`src/rtl/voice_allocator.sv`:
```
// voice_allocator: polyphony controller for the oscillator bank.
// Accepts note-on/note-off events (valid/ready), assigns notes to voices,
// drives per-voice period/key/gate, and steals the least-recently-allocated
// voice when every voice is busy.
//
// Handshake: an event transfers on a rising edge where ev_valid && ev_ready.
// ev_ready is high only in IDLE (and never while reset is high); the source
// must hold ev_on/ev_key/ev_period stable with ev_valid until that edge.
module voice_allocator #(
    parameter int NUM_VOICES = 3,
    parameter int PRD_W      = 33,
    parameter int KEY_W      = 6,
    parameter int RANK_W     = 2
) (
    input  logic                        clk,
    input  logic                        reset,
    input  logic                        ev_valid,
    output logic                        ev_ready,
    input  logic                        ev_on,
    input  logic [KEY_W-1:0]            ev_key,
    input  logic [PRD_W-1:0]            ev_period,
    output logic [NUM_VOICES*PRD_W-1:0] voice_prd,
    output logic [NUM_VOICES*KEY_W-1:0] voice_key,
    output logic [NUM_VOICES-1:0]       gate,
    output logic                        steal,
    output logic                        drop
);

    localparam int IDX_W = (NUM_VOICES > 1) ? $clog2(NUM_VOICES) : 1;

    typedef enum logic {IDLE, PROCESS} state_t;

    state_t state, state_nxt;

    // Latched event
    logic              lat_on;
    logic [KEY_W-1:0]  lat_key;
    logic [PRD_W-1:0]  lat_prd;

    // Per-voice state; rank 0 is the newest active voice
    logic [PRD_W-1:0]  prd_r  [NUM_VOICES];
    logic [PRD_W-1:0]  prd_n  [NUM_VOICES];
    logic [KEY_W-1:0]  key_r  [NUM_VOICES];
    logic [KEY_W-1:0]  key_n  [NUM_VOICES];
    logic [RANK_W-1:0] rank_r [NUM_VOICES];
    logic [RANK_W-1:0] rank_n [NUM_VOICES];
    logic [NUM_VOICES-1:0] gate_r, gate_n;
    logic steal_r, steal_n, drop_r, drop_n;

    // Voice search results
    logic             match_hit, free_hit;
    logic [IDX_W-1:0] match_idx, free_idx, lru_idx;

    // Apply decode
    logic              do_alloc, do_free, was_free;
    logic [IDX_W-1:0]  tgt;
    logic [RANK_W-1:0] tgt_rank;

    logic accept;

    assign ev_ready = (state == IDLE) && !reset;
    assign accept   = ev_valid && ev_ready;

    // FSM state register
    always_ff @(posedge clk) begin
        if (reset) state <= IDLE;
        else       state <= state_nxt;
    end

    // FSM next state: one accept cycle, one apply cycle
    always_comb begin
        state_nxt = state;
        case (state)
            IDLE:    if (accept) state_nxt = PROCESS;
            PROCESS: state_nxt = IDLE;
            default: state_nxt = IDLE;
        endcase
    end

    // Capture the accepted event for the PROCESS cycle
    always_ff @(posedge clk) begin
        if (reset) begin
            lat_on  <= 1'b0;
            lat_key <= '0;
            lat_prd <= '0;
        end else if (accept) begin
            lat_on  <= ev_on;
            lat_key <= ev_key;
            lat_prd <= ev_period;
        end
    end

    // Find matching active voice, lowest free voice and the oldest active voice
    always_comb begin
        match_hit = 1'b0;
        match_idx = '0;
        free_hit  = 1'b0;
        free_idx  = '0;
        lru_idx   = '0;
        for (int i = NUM_VOICES - 1; i >= 0; i--) begin
            if (gate_r[i] && (key_r[i] == lat_key)) begin
                match_hit = 1'b1;
                match_idx = IDX_W'(i);
            end
            if (!gate_r[i]) begin
                free_hit = 1'b1;
                free_idx = IDX_W'(i);
            end
            if (gate_r[i] && (rank_r[i] == RANK_W'(NUM_VOICES - 1)))
                lru_idx = IDX_W'(i);
        end
    end

    // Decide what the latched event does and compute next voice state
    always_comb begin
        do_alloc = 1'b0;
        do_free  = 1'b0;
        was_free = 1'b0;
        tgt      = '0;
        steal_n  = 1'b0;
        drop_n   = 1'b0;
        gate_n   = gate_r;
        for (int i = 0; i < NUM_VOICES; i++) begin
            prd_n[i]  = prd_r[i];
            key_n[i]  = key_r[i];
            rank_n[i] = rank_r[i];
        end

        if (state == PROCESS) begin
            if (lat_on) begin
                if (lat_prd == '0) begin
                    drop_n = 1'b1;
                end else begin
                    do_alloc = 1'b1;
                    if (match_hit) begin
                        tgt = match_idx;
                    end else if (free_hit) begin
                        tgt      = free_idx;
                        was_free = 1'b1;
                    end else begin
                        tgt     = lru_idx;
                        steal_n = 1'b1;
                    end
                end
            end else if (match_hit) begin
                do_free = 1'b1;
                tgt     = match_idx;
            end
        end

        tgt_rank = rank_r[tgt];

        for (int i = 0; i < NUM_VOICES; i++) begin
            if (do_alloc) begin
                if (IDX_W'(i) == tgt) begin
                    rank_n[i] = '0;
                    gate_n[i] = 1'b1;
                    key_n[i]  = lat_key;
                    prd_n[i]  = lat_prd;
                end else if (gate_r[i] && (was_free || (rank_r[i] < tgt_rank))) begin
                    rank_n[i] = rank_r[i] + RANK_W'(1);
                end
            end else if (do_free) begin
                if (IDX_W'(i) == tgt) begin
                    gate_n[i] = 1'b0;
                end else if (gate_r[i] && (rank_r[i] > tgt_rank)) begin
                    rank_n[i] = rank_r[i] - RANK_W'(1);
                end
            end
        end
    end

    // Voice state and pulse registers
    always_ff @(posedge clk) begin
        if (reset) begin
            gate_r  <= '0;
            steal_r <= 1'b0;
            drop_r  <= 1'b0;
            for (int i = 0; i < NUM_VOICES; i++) begin
                prd_r[i]  <= '0;
                key_r[i]  <= '0;
                rank_r[i] <= '0;
            end
        end else begin
            gate_r  <= gate_n;
            steal_r <= steal_n;
            drop_r  <= drop_n;
            for (int i = 0; i < NUM_VOICES; i++) begin
                prd_r[i]  <= prd_n[i];
                key_r[i]  <= key_n[i];
                rank_r[i] <= rank_n[i];
            end
        end
    end

    for (genvar g = 0; g < NUM_VOICES; g++) begin : g_pack
        assign voice_prd[g*PRD_W +: PRD_W] = prd_r[g];
        assign voice_key[g*KEY_W +: KEY_W] = key_r[g];
    end

    assign gate  = gate_r;
    assign steal = steal_r;
    assign drop  = drop_r;

endmodule

```
`config.mk`:
```
export PLATFORM = asap7
export DESIGN_NAME = voice_allocator
export DESIGN_NICKNAME = d
export VERILOG_FILES = /design/src/rtl/voice_allocator.sv
export SDC_FILE = /design/constraint.sdc
export NUM_CORES = 1
export LEC_CHECK = 0
export BUFFER_PORTS_ARGS = -buffer_cell BUFx2_ASAP7_75t_R
export CELL_PAD_IN_SITES_DETAIL_PLACEMENT = 1
export CELL_PAD_IN_SITES_GLOBAL_PLACEMENT = 2
export CORE_ASPECT_RATIO = 1.75
export CORE_MARGIN = 1.5
export CORE_UTILIZATION = 36
export CORNER = TC
export CTS_BUF_LIST = BUFx16f_ASAP7_75t_R
export CTS_CLUSTER_SIZE = 8
export DETAILED_ROUTE_END_ITERATION = 8
export PLACE_DENSITY_LB_ADDON = 0.3
export SLEW_MARGIN = 40
export SYNTH_ARGS = -nofsm -noshare
export SYNTH_HDL_FRONTEND = slang
export SYNTH_SLANG_ARGS = --single-unit
export TNS_END_PERCENT = 5
```
`constraint.sdc`:
```
# times in ps, capacitances in fF
create_clock -name clk -period 520 [get_ports clk]
set_input_delay 104 -clock clk [delete_from_list [all_inputs] [get_ports clk]]
set_output_delay 104 -clock clk [all_outputs]
set_load 2 [all_outputs]
```
`asap7_excerpts/config.mk`:
```
# From asap7/config.mk (excerpt)
# A value set with ?= is a default, which the design's own settings replace.
export DONT_USE_CELLS          = *x1p*_ASAP7* *xp*_ASAP7*
export DONT_USE_CELLS          += SDF* ICG*
export PLACE_DENSITY ?= 0.60
export MIN_ROUTING_LAYER       ?= M2
export MIN_CLK_ROUTING_LAYER   ?= M4
export MAX_ROUTING_LAYER       ?= M7
```
`asap7_excerpts/tech.lef`:
```
# From asap7/lef/asap7_tech_1x_201209.lef (excerpt)
LAYER M1
  TYPE ROUTING ;
  DIRECTION VERTICAL ;
  PITCH 0.036 ;
  WIDTH 0.018 ;
END M1
LAYER M2
  TYPE ROUTING ;
  DIRECTION HORIZONTAL ;
  WIDTH 0.018 ;
  PITCH 0.045 0.036 ;
END M2
LAYER M3
  TYPE ROUTING ;
  DIRECTION VERTICAL ;
  PITCH 0.036 ;
  WIDTH 0.018 ;
END M3
LAYER M4
  TYPE ROUTING ;
  DIRECTION HORIZONTAL ;
  PITCH 0.048 ;
  WIDTH 0.024 ;
END M4
LAYER M5
  TYPE ROUTING ;
  DIRECTION VERTICAL ;
  PITCH 0.048 ;
  WIDTH 0.024 ;
END M5
LAYER M6
  TYPE ROUTING ;
  DIRECTION HORIZONTAL ;
  PITCH 0.064 ;
  WIDTH 0.032 ;
END M6
LAYER M7
  TYPE ROUTING ;
  DIRECTION VERTICAL ;
  PITCH 0.064 ;
  WIDTH 0.032 ;
  TYPE ROUTING ;
  DIRECTION VERTICAL ;
END M7
# From asap7/lef/asap7sc7p5t_28_R_1x_220121a.lef (excerpt)
SITE asap7sc7p5t
  CLASS CORE ;
  SIZE 0.054 BY 0.270 ;
END asap7sc7p5t
```
`asap7_excerpts/setRC.tcl`:
```
# From asap7/setRC.tcl (excerpt)
# kohm/um and fF/um, for estimates until the routed wires are extracted.
set_layer_rc -layer M2 -resistance 4.62311E-02 -capacitance 1.84542E-01
set_layer_rc -layer M3 -resistance 3.63251E-02 -capacitance 1.53955E-01
set_layer_rc -layer M4 -resistance 2.03083E-02 -capacitance 1.89434E-01
set_layer_rc -layer M5 -resistance 1.93005E-02 -capacitance 1.71593E-01
set_layer_rc -layer M6 -resistance 1.18619E-02 -capacitance 1.76146E-01
set_layer_rc -layer M7 -resistance 1.25311E-02 -capacitance 1.47030E-01
set_wire_rc -signal -resistance 3.23151E-02 -capacitance 1.73323E-01
set_wire_rc -clock -resistance 5.13971E-02 -capacitance 1.44549E-01
```
`asap7_excerpts/cells.lib`:
```
/* Excerpt of the cell library that the flow read, with its values unchanged. Cells: for some kinds
   of gate, the type with the most instances after synthesis of the first run. Some cells of the
   worst setup path after synthesis of the first run are included. Some of that path's arcs have
   their delay table, with only the index points near the path's slews and loads. Where several
   tables fit an arc's edges, the slowest sets its delay; tables that set no delay on this path are
   left out. The other tables are samples, cut to their first index points. All files have the units
   and conditions of the first. Other cells, attributes and tables are omitted. */
/* asap7/lib/NLDM/asap7sc7p5t_AO_RVT_TT_nldm_211120.lib.gz */
library (asap7sc7p5t_AO_RVT_TT_nldm_211120) {
  delay_model : table_lookup;
  capacitive_load_unit (1,ff);
  leakage_power_unit : "1pW";
  time_unit : "1ps";
  voltage_unit : "1V";
  nom_temperature : 25;
  nom_voltage : 0.7;
  operating_conditions (PVT_0P7V_25C) {
    process : 1;
    temperature : 25;
    voltage : 0.7;
  }
  lu_table_template (delay_template_7x7_x1) {
    variable_1 : input_net_transition;
    variable_2 : total_output_net_capacitance;
  }
  cell (AO21x1_ASAP7_75t_R) {
    area : 0.08748;
    leakage_power () {
      value : 121.333;
    }
    pin (Y) {
      direction : output;
      function : "(A1 * A2) + (B)";
      max_capacitance : 46.08;
    }
    pin (A1) {
      direction : input;
      capacitance : 0.556025;
    }
    pin (A2) {
      direction : input;
      capacitance : 0.57002;
    }
    pin (B) {
      direction : input;
      capacitance : 0.570737;
    }
  }
  cell (AOI21x1_ASAP7_75t_R) {
    area : 0.11664;
    pin (Y) {
      direction : output;
      function : "(!A1 * !B) + (!A2 * !B)";
      max_capacitance : 23.04;
      timing () {
        related_pin : "A1";
        timing_sense : negative_unate;
        timing_type : combinational;
        cell_rise (delay_template_7x7_x1) {
          index_1 ("5, 10, 20");
          index_2 ("0.36, 0.72");
          values ( \
            "8.22399, 9.76198", \
            "9.4793, 11.0027", \
            "11.3523, 13.1862" \
          );
        }
      }
    }
    pin (A1) {
      direction : input;
      capacitance : 1.11252;
    }
    pin (A2) {
      direction : input;
      capacitance : 0.963289;
    }
    pin (B) {
      direction : input;
      capacitance : 1.13437;
    }
  }
}
/* asap7/lib/NLDM/asap7sc7p5t_INVBUF_RVT_TT_nldm_220122.lib.gz */
library (asap7sc7p5t_INVBUF_RVT_TT_nldm_211120) {
  cell (INVx1_ASAP7_75t_R) {
    area : 0.04374;
    leakage_power () {
      value : 51.1588;
    }
    pin (Y) {
      direction : output;
      function : "!A";
      max_capacitance : 46.08;
    }
    pin (A) {
      direction : input;
      capacitance : 0.619928;
    }
  }
}
/* asap7/lib/NLDM/asap7sc7p5t_OA_RVT_TT_nldm_211120.lib.gz */
library (asap7sc7p5t_OA_RVT_TT_nldm_211120) {
  lu_table_template (delay_template_7x7_x1) {
    variable_1 : input_net_transition;
    variable_2 : total_output_net_capacitance;
  }
  cell (OA211x2_ASAP7_75t_R) {
    area : 0.11664;
    leakage_power () {
      value : 158.446;
    }
    pin (Y) {
      direction : output;
      function : "(A1 * B * C) + (A2 * B * C)";
      max_capacitance : 92.16;
    }
    pin (A1) {
      direction : input;
      capacitance : 0.488092;
    }
    pin (A2) {
      direction : input;
      capacitance : 0.516908;
    }
    pin (B) {
      direction : input;
      capacitance : 0.393812;
    }
    pin (C) {
      direction : input;
      capacitance : 0.404454;
    }
  }
  cell (OA22x2_ASAP7_75t_R) {
    area : 0.1458;
    pin (Y) {
      direction : output;
      function : "(A1 * B1) + (A1 * B2) + (A2 * B1) + (A2 * B2)";
      max_capacitance : 92.16;
      timing () {
        related_pin : "B1";
        timing_sense : positive_unate;
        timing_type : combinational;
        when : "(A1 * A2 * !B2)";
        cell_fall (delay_template_7x7_x1) {
          index_1 ("10, 20, 40");
          index_2 ("1.44, 2.88, 5.76");
          values ( \
            "27.3442, 30.8742, 36.6383", \
            "29.9379, 33.4518, 39.2417", \
            "34.9139, 38.5259, 44.2176" \
          );
        }
      }
    }
    pin (A1) {
      direction : input;
      capacitance : 0.547235;
    }
    pin (A2) {
      direction : input;
      capacitance : 0.585863;
    }
    pin (B1) {
      direction : input;
      capacitance : 0.500152;
    }
    pin (B2) {
      direction : input;
      capacitance : 0.554659;
    }
  }
}
/* asap7/lib/NLDM/asap7sc7p5t_SEQ_RVT_TT_nldm_220123.lib */
library (asap7sc7p5t_SEQ_RVT_TT_nldm_220123) {
  lu_table_template (delay_template_7x7) {
    variable_1 : input_net_transition;
    variable_2 : total_output_net_capacitance;
  }
  power_lut_template (passive_power_template_7x1) {
    variable_1 : input_transition_time;
  }
  cell (DFFHQNx1_ASAP7_75t_R) {
    area : 0.2916;
    leakage_power () {
      value : 229.737;
    }
    pin (QN) {
      direction : output;
      function : "IQN";
      max_capacitance : 46.08;
      timing () {
        related_pin : "CLK";
        timing_sense : non_unate;
        timing_type : rising_edge;
        cell_fall (delay_template_7x7) {
          index_1 ("5, 10");
          index_2 ("1.44, 2.88, 5.76");
          values ( \
            "50.6291, 58.9449, 71.3712", \
            "52.3665, 60.6831, 73.1098" \
          );
        }
      }
    }
    pin (CLK) {
      direction : input;
      capacitance : 0.474736;
      internal_power () {
        when : "(!D * !QN)";
        fall_power (passive_power_template_7x1) {
          index_1 ("5, 10");
          values ( \
            "0.573837, 0.570405" \
          );
        }
      }
    }
    pin (D) {
      direction : input;
      capacitance : 0.558822;
    }
    ff (IQN,IQNN) {
      clocked_on : "CLK";
      next_state : "!D";
    }
  }
}
/* asap7/lib/NLDM/asap7sc7p5t_SIMPLE_RVT_TT_nldm_211120.lib.gz */
library (asap7sc7p5t_SIMPLE_RVT_TT_nldm_211120) {
  lu_table_template (delay_template_7x7_x1) {
    variable_1 : input_net_transition;
    variable_2 : total_output_net_capacitance;
  }
  cell (AND2x2_ASAP7_75t_R) {
    area : 0.08748;
    pin (Y) {
      direction : output;
      function : "(A * B)";
      max_capacitance : 92.16;
      timing () {
        related_pin : "B";
        timing_sense : positive_unate;
        timing_type : combinational;
        cell_fall (delay_template_7x7_x1) {
          index_1 ("20, 40");
          index_2 ("1.44, 2.88");
          values ( \
            "24.3725, 27.4639", \
            "30.8326, 34.0313" \
          );
        }
      }
    }
    pin (A) {
      direction : input;
      capacitance : 0.483326;
    }
    pin (B) {
      direction : input;
      capacitance : 0.526322;
    }
  }
  cell (AND3x1_ASAP7_75t_R) {
    area : 0.08748;
    pin (Y) {
      direction : output;
      function : "(A * B * C)";
      max_capacitance : 46.08;
      timing () {
        related_pin : "C";
        timing_sense : positive_unate;
        timing_type : combinational;
        cell_fall (delay_template_7x7_x1) {
          index_1 ("10, 20, 40");
          index_2 ("1.44, 2.88, 5.76");
          values ( \
            "19.7513, 24.6789, 34.1354", \
            "23.1757, 28.1149, 37.596", \
            "28.7748, 33.8401, 43.3522" \
          );
        }
      }
    }
    pin (A) {
      direction : input;
      capacitance : 0.589755;
    }
    pin (B) {
      direction : input;
      capacitance : 0.553015;
    }
    pin (C) {
      direction : input;
      capacitance : 0.55229;
    }
  }
  cell (NAND2x1_ASAP7_75t_R) {
    area : 0.08748;
    leakage_power () {
      value : 91.2355;
    }
    pin (Y) {
      direction : output;
      function : "(!A) + (!B)";
      max_capacitance : 46.08;
    }
    pin (A) {
      direction : input;
      capacitance : 0.990183;
    }
    pin (B) {
      direction : input;
      capacitance : 0.990331;
    }
  }
  cell (OR4x1_ASAP7_75t_R) {
    area : 0.10206;
    pin (Y) {
      direction : output;
      function : "(A) + (B) + (C) + (D)";
      max_capacitance : 46.08;
      timing () {
        related_pin : "C";
        timing_sense : positive_unate;
        timing_type : combinational;
        cell_fall (delay_template_7x7_x1) {
          index_1 ("10, 20");
          index_2 ("0.72, 1.44, 2.88");
          values ( \
            "37.0221, 41.0928, 47.6996", \
            "39.0437, 43.1296, 49.7185" \
          );
        }
      }
    }
    pin (A) {
      direction : input;
      capacitance : 0.596175;
    }
    pin (B) {
      direction : input;
      capacitance : 0.551855;
    }
    pin (C) {
      direction : input;
      capacitance : 0.547777;
    }
    pin (D) {
      direction : input;
      capacitance : 0.567232;
    }
  }
  cell (XOR2x2_ASAP7_75t_R) {
    area : 0.16038;
    pin (Y) {
      direction : output;
      function : "(A * !B) + (!A * B)";
      max_capacitance : 92.16;
      timing () {
        related_pin : "A";
        timing_sense : positive_unate;
        timing_type : combinational;
        when : "!B";
        cell_fall (delay_template_7x7_x1) {
          index_1 ("20, 40");
          index_2 ("1.44, 2.88");
          values ( \
            "30.7629, 34.3756", \
            "37.2892, 40.904" \
          );
        }
      }
    }
    pin (A) {
      direction : input;
      capacitance : 0.920837;
    }
    pin (B) {
      direction : input;
      capacitance : 0.972031;
    }
  }
}
```
# After elaboration in Yosys (flattened, before gate mapping)
# Memory sizes are Yosys's and may differ from the RTL's.
# Cells that the tools add are included.
[word_totals] out_inout_bits=123 ff_bits=46 ramBits=123 in_bits=43 latch_bits=0 wordCells=159 mem_bits_ro=0 mem_count=3
[mem_list] name="prd_r" words=3 width=33 read_ports=3 rd_clocked_by_memory_dff=0 wr=3 line_no="41" source="logic [PRD_W-1:0] prd_r [NUM_VOICES];"
[mem_list] name="key_r" words=3 width=6 read_ports=3 rd_clocked_by_memory_dff=0 wr=3 line_no="43" source="logic [KEY_W-1:0] key_r [NUM_VOICES];"
[mem_list] name="rank_r" words=3 width=2 read_ports=4 rd_clocked_by_memory_dff=0 wr=3 line_no="45" source="logic [RANK_W-1:0] rank_r [NUM_VOICES];"
[classes] div_mod_pow=0 multipliers=0 reduce_logical=26 n_eq_ne=8 mux=90 shifts=0 bitwise_logic=11 n_addsub=6 magnitude_cmp=6
[op_table] op="$mux W33" count=9
[op_table] op="$mux W2" count=36
[op_table] op="$mux W6" count=9
[op_table] op="$mux W1" count=35
[op_table] op="$logic_not A33 Y1" count=1
[op_table] op="$eq A6 B6 Y1" count=3
[op_table] op="$logic_and A1 B1 Y1" count=14
[op_table] op="$or A1 B1 Y1" count=9
[op_table] op="$add A2 B1 Y2 const B" count=3
[op_table] op="$eq A2 B2 Y1 const B" count=3
[op_table] op="$gt A2 B2 Y1" count=3
[op_table] op="$lt A2 B2 Y1" count=3
[op_table] op="$reduce_and A2 Y1" count=3
[op_table] op="$sub A2 B1 Y2 const B" count=3
[op_table] op="$reduce_or A5 Y1" count=1
[op_table] op="$logic_or A1 B1 Y1" count=3
[op_table] op="$reduce_or A3 Y1" count=1
[op_table] op="$eq A1 B2 Y1 const A" count=1
[op_table] op="$eq A2 B2 Y1 const A" count=1
[op_table] op="$logic_not A2 Y1" count=1
[op_table] op="$not A1 Y1" count=2
[op_table] op="$pmux W1 S2" count=1
[op_table] op="$reduce_bool A2 Y1" count=1
[op_table] op="$logic_not A1 Y1" count=1

# Logic depth before layout (Yosys ltp)
# Gate-level depths: netlist of the first run.
# An unclocked memory read counts as a cell.
[depth] word_depth=18 ltp_mapped=12 ltp_nobuf=11

# Worst setup path before layout of the first run
# Ideal clock, no wire load.
[synth_path] path_type="reg-to-reg" start="register lat_key[0]" end="memory rank_r[1][0]" t_required_ps=498.8 path_stages_with_launch=12 n_path_buf=0 synth_period_minus_slack_ps=448.7 path_slack_ps=71.3 arrival_time_ps=427.5 cell_sequence="DFFHQNx1 > XOR2x2 > OR4x1 > OR2x2 > OA211x2 > AND3x1 > AND2x2 > AO21x1 > OA22x2 > OA21x2 > OR4x1 > AOI21x1"
[synth_rtl] item="start: declaration" line_no="37" source="logic [KEY_W-1:0] lat_key;"
[synth_rtl] item="start signal: assignment" line_no="88" source="lat_key <= ev_key;"
[synth_rtl] item="end: declaration" line_no="45"

# The excerpt's cells in the synthesized netlist of the first run
[synth_cell_usage] cell_type="INVx1" count=177 area_um2=7.742
[synth_cell_usage] cell_type="DFFHQNx1" count=169 area_um2=49.280
[synth_cell_usage] cell_type="OA211x2" count=123 area_um2=14.347
[synth_cell_usage] cell_type="NAND2x1" count=84 area_um2=7.348
[synth_cell_usage] cell_type="AO21x1" count=66 area_um2=5.774
[synth_cell_usage] cell_type="XOR2x2" count=16 area_um2=2.566
[synth_cell_usage] cell_type="AND3x1" count=13 area_um2=1.137
[synth_cell_usage] cell_type="AND2x2" count=11 area_um2=0.962
[synth_cell_usage] cell_type="OR4x1" count=9 area_um2=0.919
[synth_cell_usage] cell_type="AOI21x1" count=4 area_um2=0.467
[synth_cell_usage] cell_type="OA22x2" count=2 area_um2=0.292
[synth_cell_usage] cell_type="other types (21)" count=217 area_um2=21.068
[synth_cell_usage] cell_type="all cells" count=891 area_um2=111.902

# Worst setup path after synthesis of the first run, arc by arc
# Ideal clock, no wire load.
[synth_path_start] path_type="reg-to-reg" launch_clk_at_ps=0.0
[synth_arcs] cell_type="DFFHQNx1" arc="CLK -> QN" edges="rise -> fall" input_transition_ps=0.0 output_load_fF=3.38 cell_delay_ps=59.4 t_out_ps=59.4
[synth_arcs] cell_type="XOR2x2" arc="A -> Y" edges="fall -> fall" input_transition_ps=38.1 output_load_fF=0.57 cell_delay_ps=34.5 t_out_ps=93.9
[synth_arcs] cell_type="OR4x1" arc="D -> Y" edges="fall -> fall" input_transition_ps=9.4 output_load_fF=1.53 cell_delay_ps=42.1 t_out_ps=135.9
[synth_arcs] cell_type="OR2x2" arc="B -> Y" edges="fall -> fall" input_transition_ps=20.2 output_load_fF=4.10 cell_delay_ps=33.2 t_out_ps=169.1
[synth_arcs] cell_type="OA211x2" arc="B -> Y" edges="fall -> fall" input_transition_ps=20.0 output_load_fF=2.71 cell_delay_ps=43.7 t_out_ps=212.8
[synth_arcs] cell_type="AND3x1" arc="C -> Y" edges="fall -> fall" input_transition_ps=19.9 output_load_fF=4.78 cell_delay_ps=34.4 t_out_ps=247.2
[synth_arcs] cell_type="AND2x2" arc="B -> Y" edges="fall -> fall" input_transition_ps=34.7 output_load_fF=1.95 cell_delay_ps=30.2 t_out_ps=277.4
[synth_arcs] cell_type="AO21x1" arc="B -> Y" edges="fall -> fall" input_transition_ps=12.2 output_load_fF=4.43 cell_delay_ps=36.1 t_out_ps=313.6
[synth_arcs] cell_type="OA22x2" arc="B1 -> Y" edges="fall -> fall" input_transition_ps=34.0 output_load_fF=0.58 cell_delay_ps=31.3 t_out_ps=344.8
[synth_arcs] cell_type="OA21x2" arc="A2 -> Y" edges="fall -> fall" input_transition_ps=10.2 output_load_fF=3.55 cell_delay_ps=30.0 t_out_ps=374.8
[synth_arcs] cell_type="OR4x1" arc="C -> Y" edges="fall -> fall" input_transition_ps=18.3 output_load_fF=1.11 cell_delay_ps=40.9 t_out_ps=415.7
[synth_arcs] cell_type="AOI21x1" arc="A1 -> Y" edges="fall -> rise" input_transition_ps=17.0 output_load_fF=0.56 cell_delay_ps=11.7 t_out_ps=427.5
[synth_path_end] arrival_time_ps=427.5 t_required_ps=498.8 path_slack_ps=71.3

==> flow_metrics.tcl, run 1 <==
set metrics [dict create \
    tightest_slew_ps 141.3 \
    cts_root_buf "BUFx16f" \
    initial_core_util 0.3670 \
    layout-drive-gt1-share 0.4167 \
    routedWlPerCell_um 2.550 \
    min_period_ps 486.7 \
    reg2reg_setup_slack_ps 33 \
    overflow 0 \
    drt_iter0_drc 207 \
    cp_common_cell "OA211x2" \
    dpl.cell_count 1178 \
    clock_latency_ps 66 \
    synth_compound_area_frac 0.2623 \
    synth_area_per_cell_um2 0.1256 \
    fin_skew_ps 11.41 \
    synth_area_um2 111.9 \
    seq_area_frac_synth 0.4404 \
    power.density_nw_per_um2 6920 \
    dpl.hpwl_um 2212 \
    routed_wl_um 3096 \
    syn_inst 891 \
    wl_m4_um 265 \
    path_cells "XOR2x2, OR4x1, OR2x2, OA211x2, AND3x1, AND2x2, AO21x1, OA22x2, OA21x2, OR3x1, OA211x2" \
    dieArea_um2 429.8 \
    fp.coreArea_um2 304.9 \
    ys_types 32 \
    fin_tns_setup_ps 0 \
    crit_family "compound AO/OA/AOI/OAI gates" \
    cts_setup_buffers 0 \
    cts_tree "built" \
    diodes 0 \
    crit_path_max_fanout 8 \
    synth_comb_area_leader "compound AO/OA/AOI/OAI gates" \
    post-route-period-util 0.9360 \
    grt_use_total 0.08619 \
    stdcell_count 1214 \
    grt_max_degree 164 \
    m3_length_um 1596 \
    synth-simple-area-share 0.1629 \
    regToRegStartpoint "lat_key[0]" \
    htreeDepth 4 \
    outcome "finished, final reports clean" \
    min_from "ev_period[15]" \
    numPortBuffers 165 \
    synthXorXnorAreaFrac 0.02293 \
    worstSetupPathType "reg -> reg" \
    relSlewSlack 0.5585 \
    grt_first_pass_wirelength_um 4577 \
    grt_pass1_vias 7893 \
    area_delta_synth_final_pct 20.74 \
    ys_warn_count 4 \
    num_io_pins 166 \
    drc 0 \
    dr.pass1.iters 4 \
    cap_viol_max_count 0 \
    synthAdderAreaFrac 0 \
    rsz0062_at_grt "false" \
    rr_worst_depth 11 \
    required_ps 571 \
    max_stage_delay_ps 65 \
    cts_resized 0 \
    fin_nets 1075 \
    p_leak_uw 0.1377 \
    worst-path-buf-inv 0 \
    ys_seq_elements 169 \
    cts_buffer_depth 2 \
    hold_end "lat_prd[15]" \
    routedLengthm2_um 1154 \
    synthDominantCellAreaShare 0.4404 \
    fin_util 0.4432 \
    routabilityCongestion 0.5325 \
    ir_drop_uv 2726 \
    finalMaxSlewViolations 0 \
    fmax_mhz 2055 \
    cp.arrival_ps 538 \
    die_w_um 16.33 \
    hold_path_class "in -> reg" \
    synth_top_cell_by_area "DFFHQNx1" \
    holdBufCountCts 0 \
    synthTopCellsByArea "DFFHQNx1 44%, OA211x2 13%, INVx1 6.9%, NAND2x1 6.6%, AO21x1 5.2%" \
    crit_path_start_kind "register" \
    vias_per_cell 6.900 \
    syn-num-nets 934 \
    crit_path_end_kind "register" \
    critPathSlowestCell "DFFHQNx1" \
    die_h_um 26.32 \
    finalHoldViolCount 0 \
    cts_made_buffers 17 \
    whs_path_depth 2 \
    drtAntennaViolNets 0 \
    r2r_end "rank_r[1][1]" \
    rows 85 \
    vias 8377 \
    clkTransAtPathRegs_ps 13 \
    setup_viol 0 \
    cts_sinks 169 \
]
metrics by stage:
| step | power, uW | setup WS [ps] | area [um2] | hold slack, ps |
|---|---|---|---|---|
| 2_1_floorplan | 488.1 | 71.30 | 111.9 | 75.84 |
| 3_3_place_gp | 507.2 | 37.92 | 125.9 | 75.65 |
| 3_5_place_dp | 507.7 | 38.93 | 125.9 | 75.65 |
| 4_1_cts | 938.6 | 32.84 | 133.5 | 59.80 |
| 5_1_grt | 956.9 | 20.72 | 135.1 | 60.12 |
| 6_report | 935.0 | 33.26 | 135.1 | 62.45 |
how the worst max path moves through the flow:
stage	cells past startpoint	endpoint	slack [ps]	from
detailed placement	11	rank_r[1][0]	39	lat_key[0]
global placement	11	rank_r[1][0]	38	lat_key[0]
global route	11	rank_r[2][1]	21	lat_prd[25]
CTS	11	rank_r[1][1]	33	lat_key[3]
floorplan	11	rank_r[1][0]	71	lat_key[0]
finish	11	rank_r[1][1]	33	lat_key[0]
cell usage in the layout (no fill, tap or decap), types with 5 or more instances in the layout:
cell type    n
AND4x1       8
BUFx2      165
OA21x2      50
BUFx3       13
OR3x1       50
INVx1      175
OR4x1        9
AND3x1      13
OAI21x1      5
OR2x2        7
NOR2x1       8
AO21x1      66
DFFHQNx1   169
XOR2x2      16
NOR3x1       5
NAND2x1     84
BUFx16f     19
OA211x2    123
INVx2        6
AND2x2      11
Yosys cell counts:
cell      number
INVx1        177
DFFHQNx1     169
OA211x2      123
NAND2x1       84
AO21x1        66
BUFx2         63
OA21x2        50
OR3x1         50
XOR2x2        16
AND3x1        13
AND2x2        11
OR4x1          9
AND4x1         8
NOR2x1         8
OR2x2          7
NOR3x1         5
OAI21x1        5
AOI21x1        4
AOI22x1        3
AO211x2        2
AO221x1        2
AO31x2         2
AO32x1         2
NAND3x1        2
OA22x2         2
OR5x1          2
AO22x1         1
AO32x2         1
AOI211x1       1
BUFx6f         1
OA221x2        1
OA31x2         1
layer usage:
metal | GRT usage | vias up | share of wire
M3 | 0.1866 | 432 | 0.52
M4 | 0.03755 | 93 | 0.086
M5 | 0.02286 | 0 | 0.026
M6 | 0 | 0 | 0
M2 | 0.1697 | 4605 | 0.37
M7 | 0 | - | 0
M1 | - | 3247 | -
cell families after synthesis:
| logic type | count (synthesis) |
|---|---|
| flip-flops | 169 |
| buffers and inverters | 241 |
| AND/OR/NAND/NOR | 199 |
| AO/OA/AOI/OAI | 266 |
| XOR/XNOR | 16 |
area by class of cell:
class	instances	area, um2
Multi-Input combinational cell	481	50.14
Sequential cell	169	49.28
Timing Repair Buffer	186	15.38
Inverter	177	7.786
Clock buffer	19	6.094
Clock inverter	12	1.473
Tap cell	170	4.957
Fill cell	1970	169.8
power breakdown:
part	leakage [uW]	switching [uW]	internal, uW
Combinational	0.0894	43.8	41.3
Clock	0.0109	176	260
Sequential	0.0374	9.55	404
Total	0.138	229	706
state kept, by name, summed over array words and instances (netlist names):
name     cells
prd_r       99
lat_prd     33
key_r       18
lat_key      6
rank_r       6
gate         3
drop         1
lat_on       1
state        1
steal        1
No activity file was read; power rests on OpenSTA's default activity.
==> inputs of run 2 (changes only) <==
--- a/config.mk
+++ b/config.mk
@@ -5,6 +5,7 @@
 export SDC_FILE = /design/constraint.sdc
 export NUM_CORES = 1
 export LEC_CHECK = 0
+export ABC_AREA = 0
 export BUFFER_PORTS_ARGS = -buffer_cell BUFx2_ASAP7_75t_R
 export CELL_PAD_IN_SITES_DETAIL_PLACEMENT = 1
 export CELL_PAD_IN_SITES_GLOBAL_PLACEMENT = 2
@@ -15,7 +16,7 @@
 export CTS_BUF_LIST = BUFx16f_ASAP7_75t_R
 export CTS_CLUSTER_SIZE = 8
 export DETAILED_ROUTE_END_ITERATION = 8
-export PLACE_DENSITY_LB_ADDON = 0.3
+export PLACE_DENSITY_LB_ADDON = 0.1
 export SLEW_MARGIN = 40
 export SYNTH_ARGS = -nofsm -noshare
 export SYNTH_HDL_FRONTEND = slang
==> run 2 against run 1 <==
  * Cell count hardly changed
  * Sequential cell count stayed put
  * Hold slack better by 1.7 ps
  * Core utilization is 0.24 points lower
  * Final area is 0.54% lower
  * First-iteration DRC count is 28% lower
  * Maximum frequency is 1.3% lower
  * Non-clock buffer count is 2 lower
  * Clock power hardly changed
  * Die area stayed put
  * Routed wire length is 0.74% higher
  * Critical endpoint is now rank_r[2][1]
  * Largest power group unchanged
==> flow_metrics.tcl, run 2 (same netlist as run 1, synthesis figures left out) <==
set metrics [dict create \
    power.density_nw_per_um2 6963 \
    ir_drop_uv 2634 \
    layout-drive-gt1-share 0.4161 \
    min_period_ps 493.0 \
    routedWlPerCell_um 2.571 \
    post-route-period-util 0.9482 \
    vias 8326 \
    rsz0062_at_grt "false" \
    cts_resized 0 \
    clock_latency_ps 63 \
    routedLengthm2_um 1183 \
    initial_core_util 0.3670 \
    fin_skew_ps 7.379 \
    fin_tns_setup_ps 0 \
    cts_tree "built" \
    fin_nets 1073 \
    fp.coreArea_um2 304.9 \
    finalMaxSlewViolations 0 \
    multiInputGateArea_um2 50.14 \
    die_w_um 16.33 \
    reg_top3 "prd_r: 99 flops, lat_prd: 33 flops, key_r: 18 flops" \
    tightest_slew_ps 178.2 \
    cts_setup_buffers 0 \
    crit_path_end_kind "register" \
    largest_reg_flops 99 \
    wl_m4_um 266 \
    cts_buffer_depth 2 \
    worstSetupPathType "reg -> reg" \
    num_io_pins 166 \
    grt_max_degree 164 \
    cap_viol_max_count 0 \
    drtAntennaViolNets 0 \
    vias_per_cell 6.864 \
    overflow 0 \
    register_area_um2 49.28 \
    fill_cells 1983 \
    htreeDepth 4 \
    p_leak_uw 0.1356 \
    drt_iter0_drc 149 \
    relSlewSlack 0.4432 \
    crit_path_start_kind "register" \
    cp.arrival_ps 545 \
    setup_viol 0 \
    outcome "finished, final reports clean" \
    finalHoldViolCount 0 \
    regMostFlops "prd_r" \
    rows 85 \
    dpl.hpwl_um 2251 \
    m3_length_um 1583 \
    dieArea_um2 429.8 \
    grt_pass1_vias 7847 \
    fmax_mhz 2028 \
    required_ps 572 \
    hold_path_class "in -> reg" \
    cts_root_buf "BUFx16f" \
    routabilityCongestion 0.5485 \
    clkTransAtPathRegs_ps 14 \
    diodes 0 \
    numPortBuffers 165 \
    finalPower_uw 935.7 \
    cts_sinks 169 \
    die_h_um 26.32 \
    cts_made_buffers 17 \
    routed_wl_um 3119 \
    crit_path_max_fanout 41 \
    dr.pass1.iters 3 \
    drc 0 \
    grt_use_total 0.08718 \
    grt_first_pass_wirelength_um 4632 \
    area_delta_synth_final_pct 20.09 \
    mostFrequentLayoutCell "INVx1" \
    holdBufCountCts 0 \
    mostFrequentLayoutCells "175 x INVx1, 169 x DFFHQNx1, 165 x BUFx2" \
]
==> run 2: cell count changes in the layout (fill, tap and decap cells not counted) <==
cell / previous run / this run
CKINVDCx5p33: 0 / 1
BUFx6f: 2 / 4
INVx3: 3 / 4
INVx5: 1 / 2
INVx6: 2 / 1
BUFx10: 3 / 0
CKINVDCx6p67: 2 / 1
BUFx24: 3 / 2
==> run 2: power breakdown <==
part / internal [uW] / switching (uW) / total [uW]
Clock: 260 / 177 / 437
Sequential: 404 / 9.46 / 414
Combinational: 41.0 / 43.5 / 84.6
Total: 705 / 230 / 936
==> run 2: worst paths after layout <==
kind                                      to  cells after the start  slack, ps    startpoint
worst max register to register  rank_r[2][1]                     12         27   lat_prd[27]
worst max-delay path            rank_r[2][1]                     12         27   lat_prd[27]
worst min register to register  prd_r[0][71]                      2         76  prd_r[0][71]
worst min-delay path                  lat_on                      2         64         ev_on
==> run 2: worst max-delay path: stages (launching register included) <==
cell      delay, ps
DFFHQNx1         61
AND4x1           39
NAND3x1          11
OR5x1            70
NAND2x1          32
BUFx6f           43
INVx1            50
AND3x1           35
INVx1            15
AO221x1          33
AOI22x1          22
AO21x1           27
OA211x2          34
==> run 2: through the flow <==
stage | hold slack (ps) | area [um2] | utilization | instances | setup WS, ps
6_report | 64.18 | 134.4 | 0.4408 | 1213 | 26.95
3_5_place_dp | 75.73 | 125.9 | 0.4130 | 1179 | 31.92
4_1_cts | 60.74 | 133.5 | 0.4379 | 1211 | 28.04
5_1_grt | 60.31 | 134.4 | 0.4408 | 1213 | 12.05
3_3_place_gp | 75.68 | 125.9 | 0.4130 | 1179 | 37.99
2_1_floorplan | 75.84 | 111.9 | - | 891 | 71.30
==> run 2: per-layer routing <==
metal	global-route usage	share of wire	up-vias
M2	0.1785	0.38	4611
M6	0	0	0
M7	0	0	-
M5	0.02442	0.028	0
M4	0.03700	0.085	76
M1	-	-	3244
M3	0.1830	0.51	395
==> run 2: final cells by class <==
cell class,instances,area share
clock buffers,19,0.04535
flip-flops and latches,169,0.3667
multi-input cells,481,0.3731
repair buffers,184,0.1088
well taps,170,0.03689
inverters,177,0.05794
clock inverters,13,0.01117
==> inputs of run 3 (changes only) <==
--- a/config.mk
+++ b/config.mk
@@ -16,7 +16,7 @@
 export CTS_BUF_LIST = BUFx16f_ASAP7_75t_R
 export CTS_CLUSTER_SIZE = 8
 export DETAILED_ROUTE_END_ITERATION = 8
-export PLACE_DENSITY_LB_ADDON = 0.1
+export PLACE_DENSITY = 0.92
 export SLEW_MARGIN = 40
 export SYNTH_ARGS = -nofsm -noshare
 export SYNTH_HDL_FRONTEND = slang
==> constraint.sdc (replaced) <==
# times in ps, capacitances in fF
create_clock -name clk -period 520 [get_ports clk]
set_input_delay 78 -clock clk [delete_from_list [all_inputs] [get_ports clk]]
set_output_delay 78 -clock clk [all_outputs]
set_load 2 [all_outputs]
==> run 3 against run 2 <==
  * Sequential power about the same
  * Sequential share of layout area about the same
  * Via count up 0.29%
  * Core utilization about the same
  * Cell count unchanged
  * Sequential cell count unchanged
  * Clock skew up 2.5 ps
  * First-iteration DRC count up 39%
  * Global-route usage down 0.19 points
  * Critical endpoint unchanged
  * Largest cell class unchanged
  * Largest power group unchanged
  * Highest routed layer unchanged
==> flow_metrics.tcl, run 3 (same netlist as run 1, synthesis figures left out) <==
set metrics [dict create \
    outcome "finished, final reports clean" \
    clkTransAtPathRegs_ps 13 \
    fin_skew_ps 9.851 \
    vias_per_cell 6.884 \
    grt_first_pass_wirelength_um 4575 \
    crit_path_max_fanout 10 \
    area_delta_synth_final_pct 19.97 \
    cap_viol_max_count 0 \
    cts_made_buffers 17 \
    dr.pass1.iters 4 \
    routedWlPerCell_um 2.502 \
    p_seq_frac 0.438 \
    vias 8350 \
    hold_path_class "in -> reg" \
    holdBufCountCts 0 \
    layout-drive-gt1-share 0.4151 \
    power_frac_clock 0.473 \
    mostFrequentLayoutCells "176 x INVx1, 169 x DFFHQNx1, 165 x BUFx2" \
    setup_viol 0 \
    switching_power_uw 226.5 \
    grt_use_total 0.08531 \
    mostFrequentLayoutCell "INVx1" \
    regMostFlops "prd_r" \
    rows 85 \
    crit_path_start_kind "register" \
    rsz0062_at_grt "false" \
    path_cells "AND4x1, NAND3x1, OR5x1, OR2x2, OA21x2, AO32x2, OAI21x1, OA31x2, AOI22x1, AO21x1, OA211x2" \
    cts_sinks 169 \
    cp.arrival_ps 537 \
    die_w_um 16.33 \
    numPortBuffers 165 \
    fin_ws_ps 34.26 \
    crit_family "compound AO/OA/AOI/OAI gates" \
    ir_drop_uv 2796 \
    cts_setup_buffers 0 \
    combPwrFrac 0.089 \
    drc 0 \
    finalPower_uw 944.3 \
    post-route-period-util 0.9341 \
    dieArea_um2 429.8 \
    grt_max_degree 164 \
    cts_tree "built" \
    routabilityCongestion 0.5388 \
    fin_tns_setup_ps 0 \
    tightest_slew_ps 166.1 \
    pre_cts_ws_ps 38.56 \
    fin_nets 1073 \
    p_int_uw 717.6 \
    routed_wl_um 3035 \
    worst-path-buf-inv 0 \
    largest_reg_flops 99 \
    cts_buffer_depth 2 \
    htreeDepth 4 \
    grt_pass1_vias 8049 \
    worstSetupPathType "reg -> reg" \
    die_h_um 26.32 \
    p_leak_uw 0.1358 \
    switching_share 0.2399 \
    required_ps 571 \
    cts_root_buf "BUFx16f" \
    relSlewSlack 0.4811 \
    power.density_nw_per_um2 7033 \
    num_io_pins 166 \
    drt_iter0_drc 207 \
    min_period_ps 485.7 \
    clock_latency_ps 64 \
    fmax_mhz 2059 \
    overflow 0 \
    initial_core_util 0.3670 \
    max_stage_delay_ps 68 \
    dpl.hpwl_um 2219 \
    crit_path_end_kind "register" \
    reg_top3 "prd_r: 99 flops, lat_prd: 33 flops, key_r: 18 flops" \
    critPathSlowestCell "OR5x1" \
    finalHoldViolCount 0 \
    fp.coreArea_um2 304.9 \
    diodes 0 \
    finalMaxSlewViolations 0 \
    cts_resized 0 \
    drtAntennaViolNets 0 \
    fin_util 0.4404 \
]
run 3: final timing paths:
check / startpoint / end / slack (ps) / cells after the start
max: lat_prd[25] / rank_r[2][1] / 34 / 11
min: ev_period[13] / lat_prd[13] / 38 / 2
max reg2reg: lat_prd[25] / rank_r[2][1] / 34 / 11
min reg2reg: prd_r[0][88] / prd_r[0][88] / 76 / 2
run 3: layout make-up:
cell class	count	area, um2
clock inverter	12	1.225
inverter	177	7.786
multi-input combinational	481	50.14
fill	1959	170.6
sequential	169	49.28
clock buffer	20	6.415
tap	170	4.957
timing repair buffer	184	14.45
run 3: per-stage QoR:
step	hold WS [ps]	instances	cell area [um2]
after floorplan	75.84	891	111.9
after global placement	75.80	1179	126.0
after detailed placement	75.56	1179	126.0
after CTS	35.30	1211	133.6
after global routing	34.18	1213	134.3
final	37.77	1213	134.3
run 3: power by group through the flow:
| stage | logic, uW | registers [uW] | clock network, uW |
|---|---|---|---|
| final | 83.9 | 414 | 447 |
| after global routing | 88.7 | 414 | 463 |
| after CTS | 83.2 | 414 | 451 |
| after detailed placement | 82.8 | 424 | 0 |
| after global placement | 82.3 | 424 | 0 |
| after floorplan | 65.8 | 422 | 0 |
run 3: routing by layer:
layer  part of all wire  global-route usage  wire length, um
M7                    0                   0                0
M6                    0                   0                0
M5                0.035             0.02543              107
M4                0.086             0.03663              260
M3                 0.53              0.1868             1606
M2                 0.35              0.1633             1060
run 3: worst reg2reg max path, stage delays in order, from the launching register on:
cell	delay, ps
DFFHQNx1	55
AND4x1	39
NAND3x1	13
OR5x1	68
OR2x2	47
OA21x2	28
AO32x2	43
OAI21x1	46
OA31x2	52
AOI22x1	21
AO21x1	27
OA211x2	34
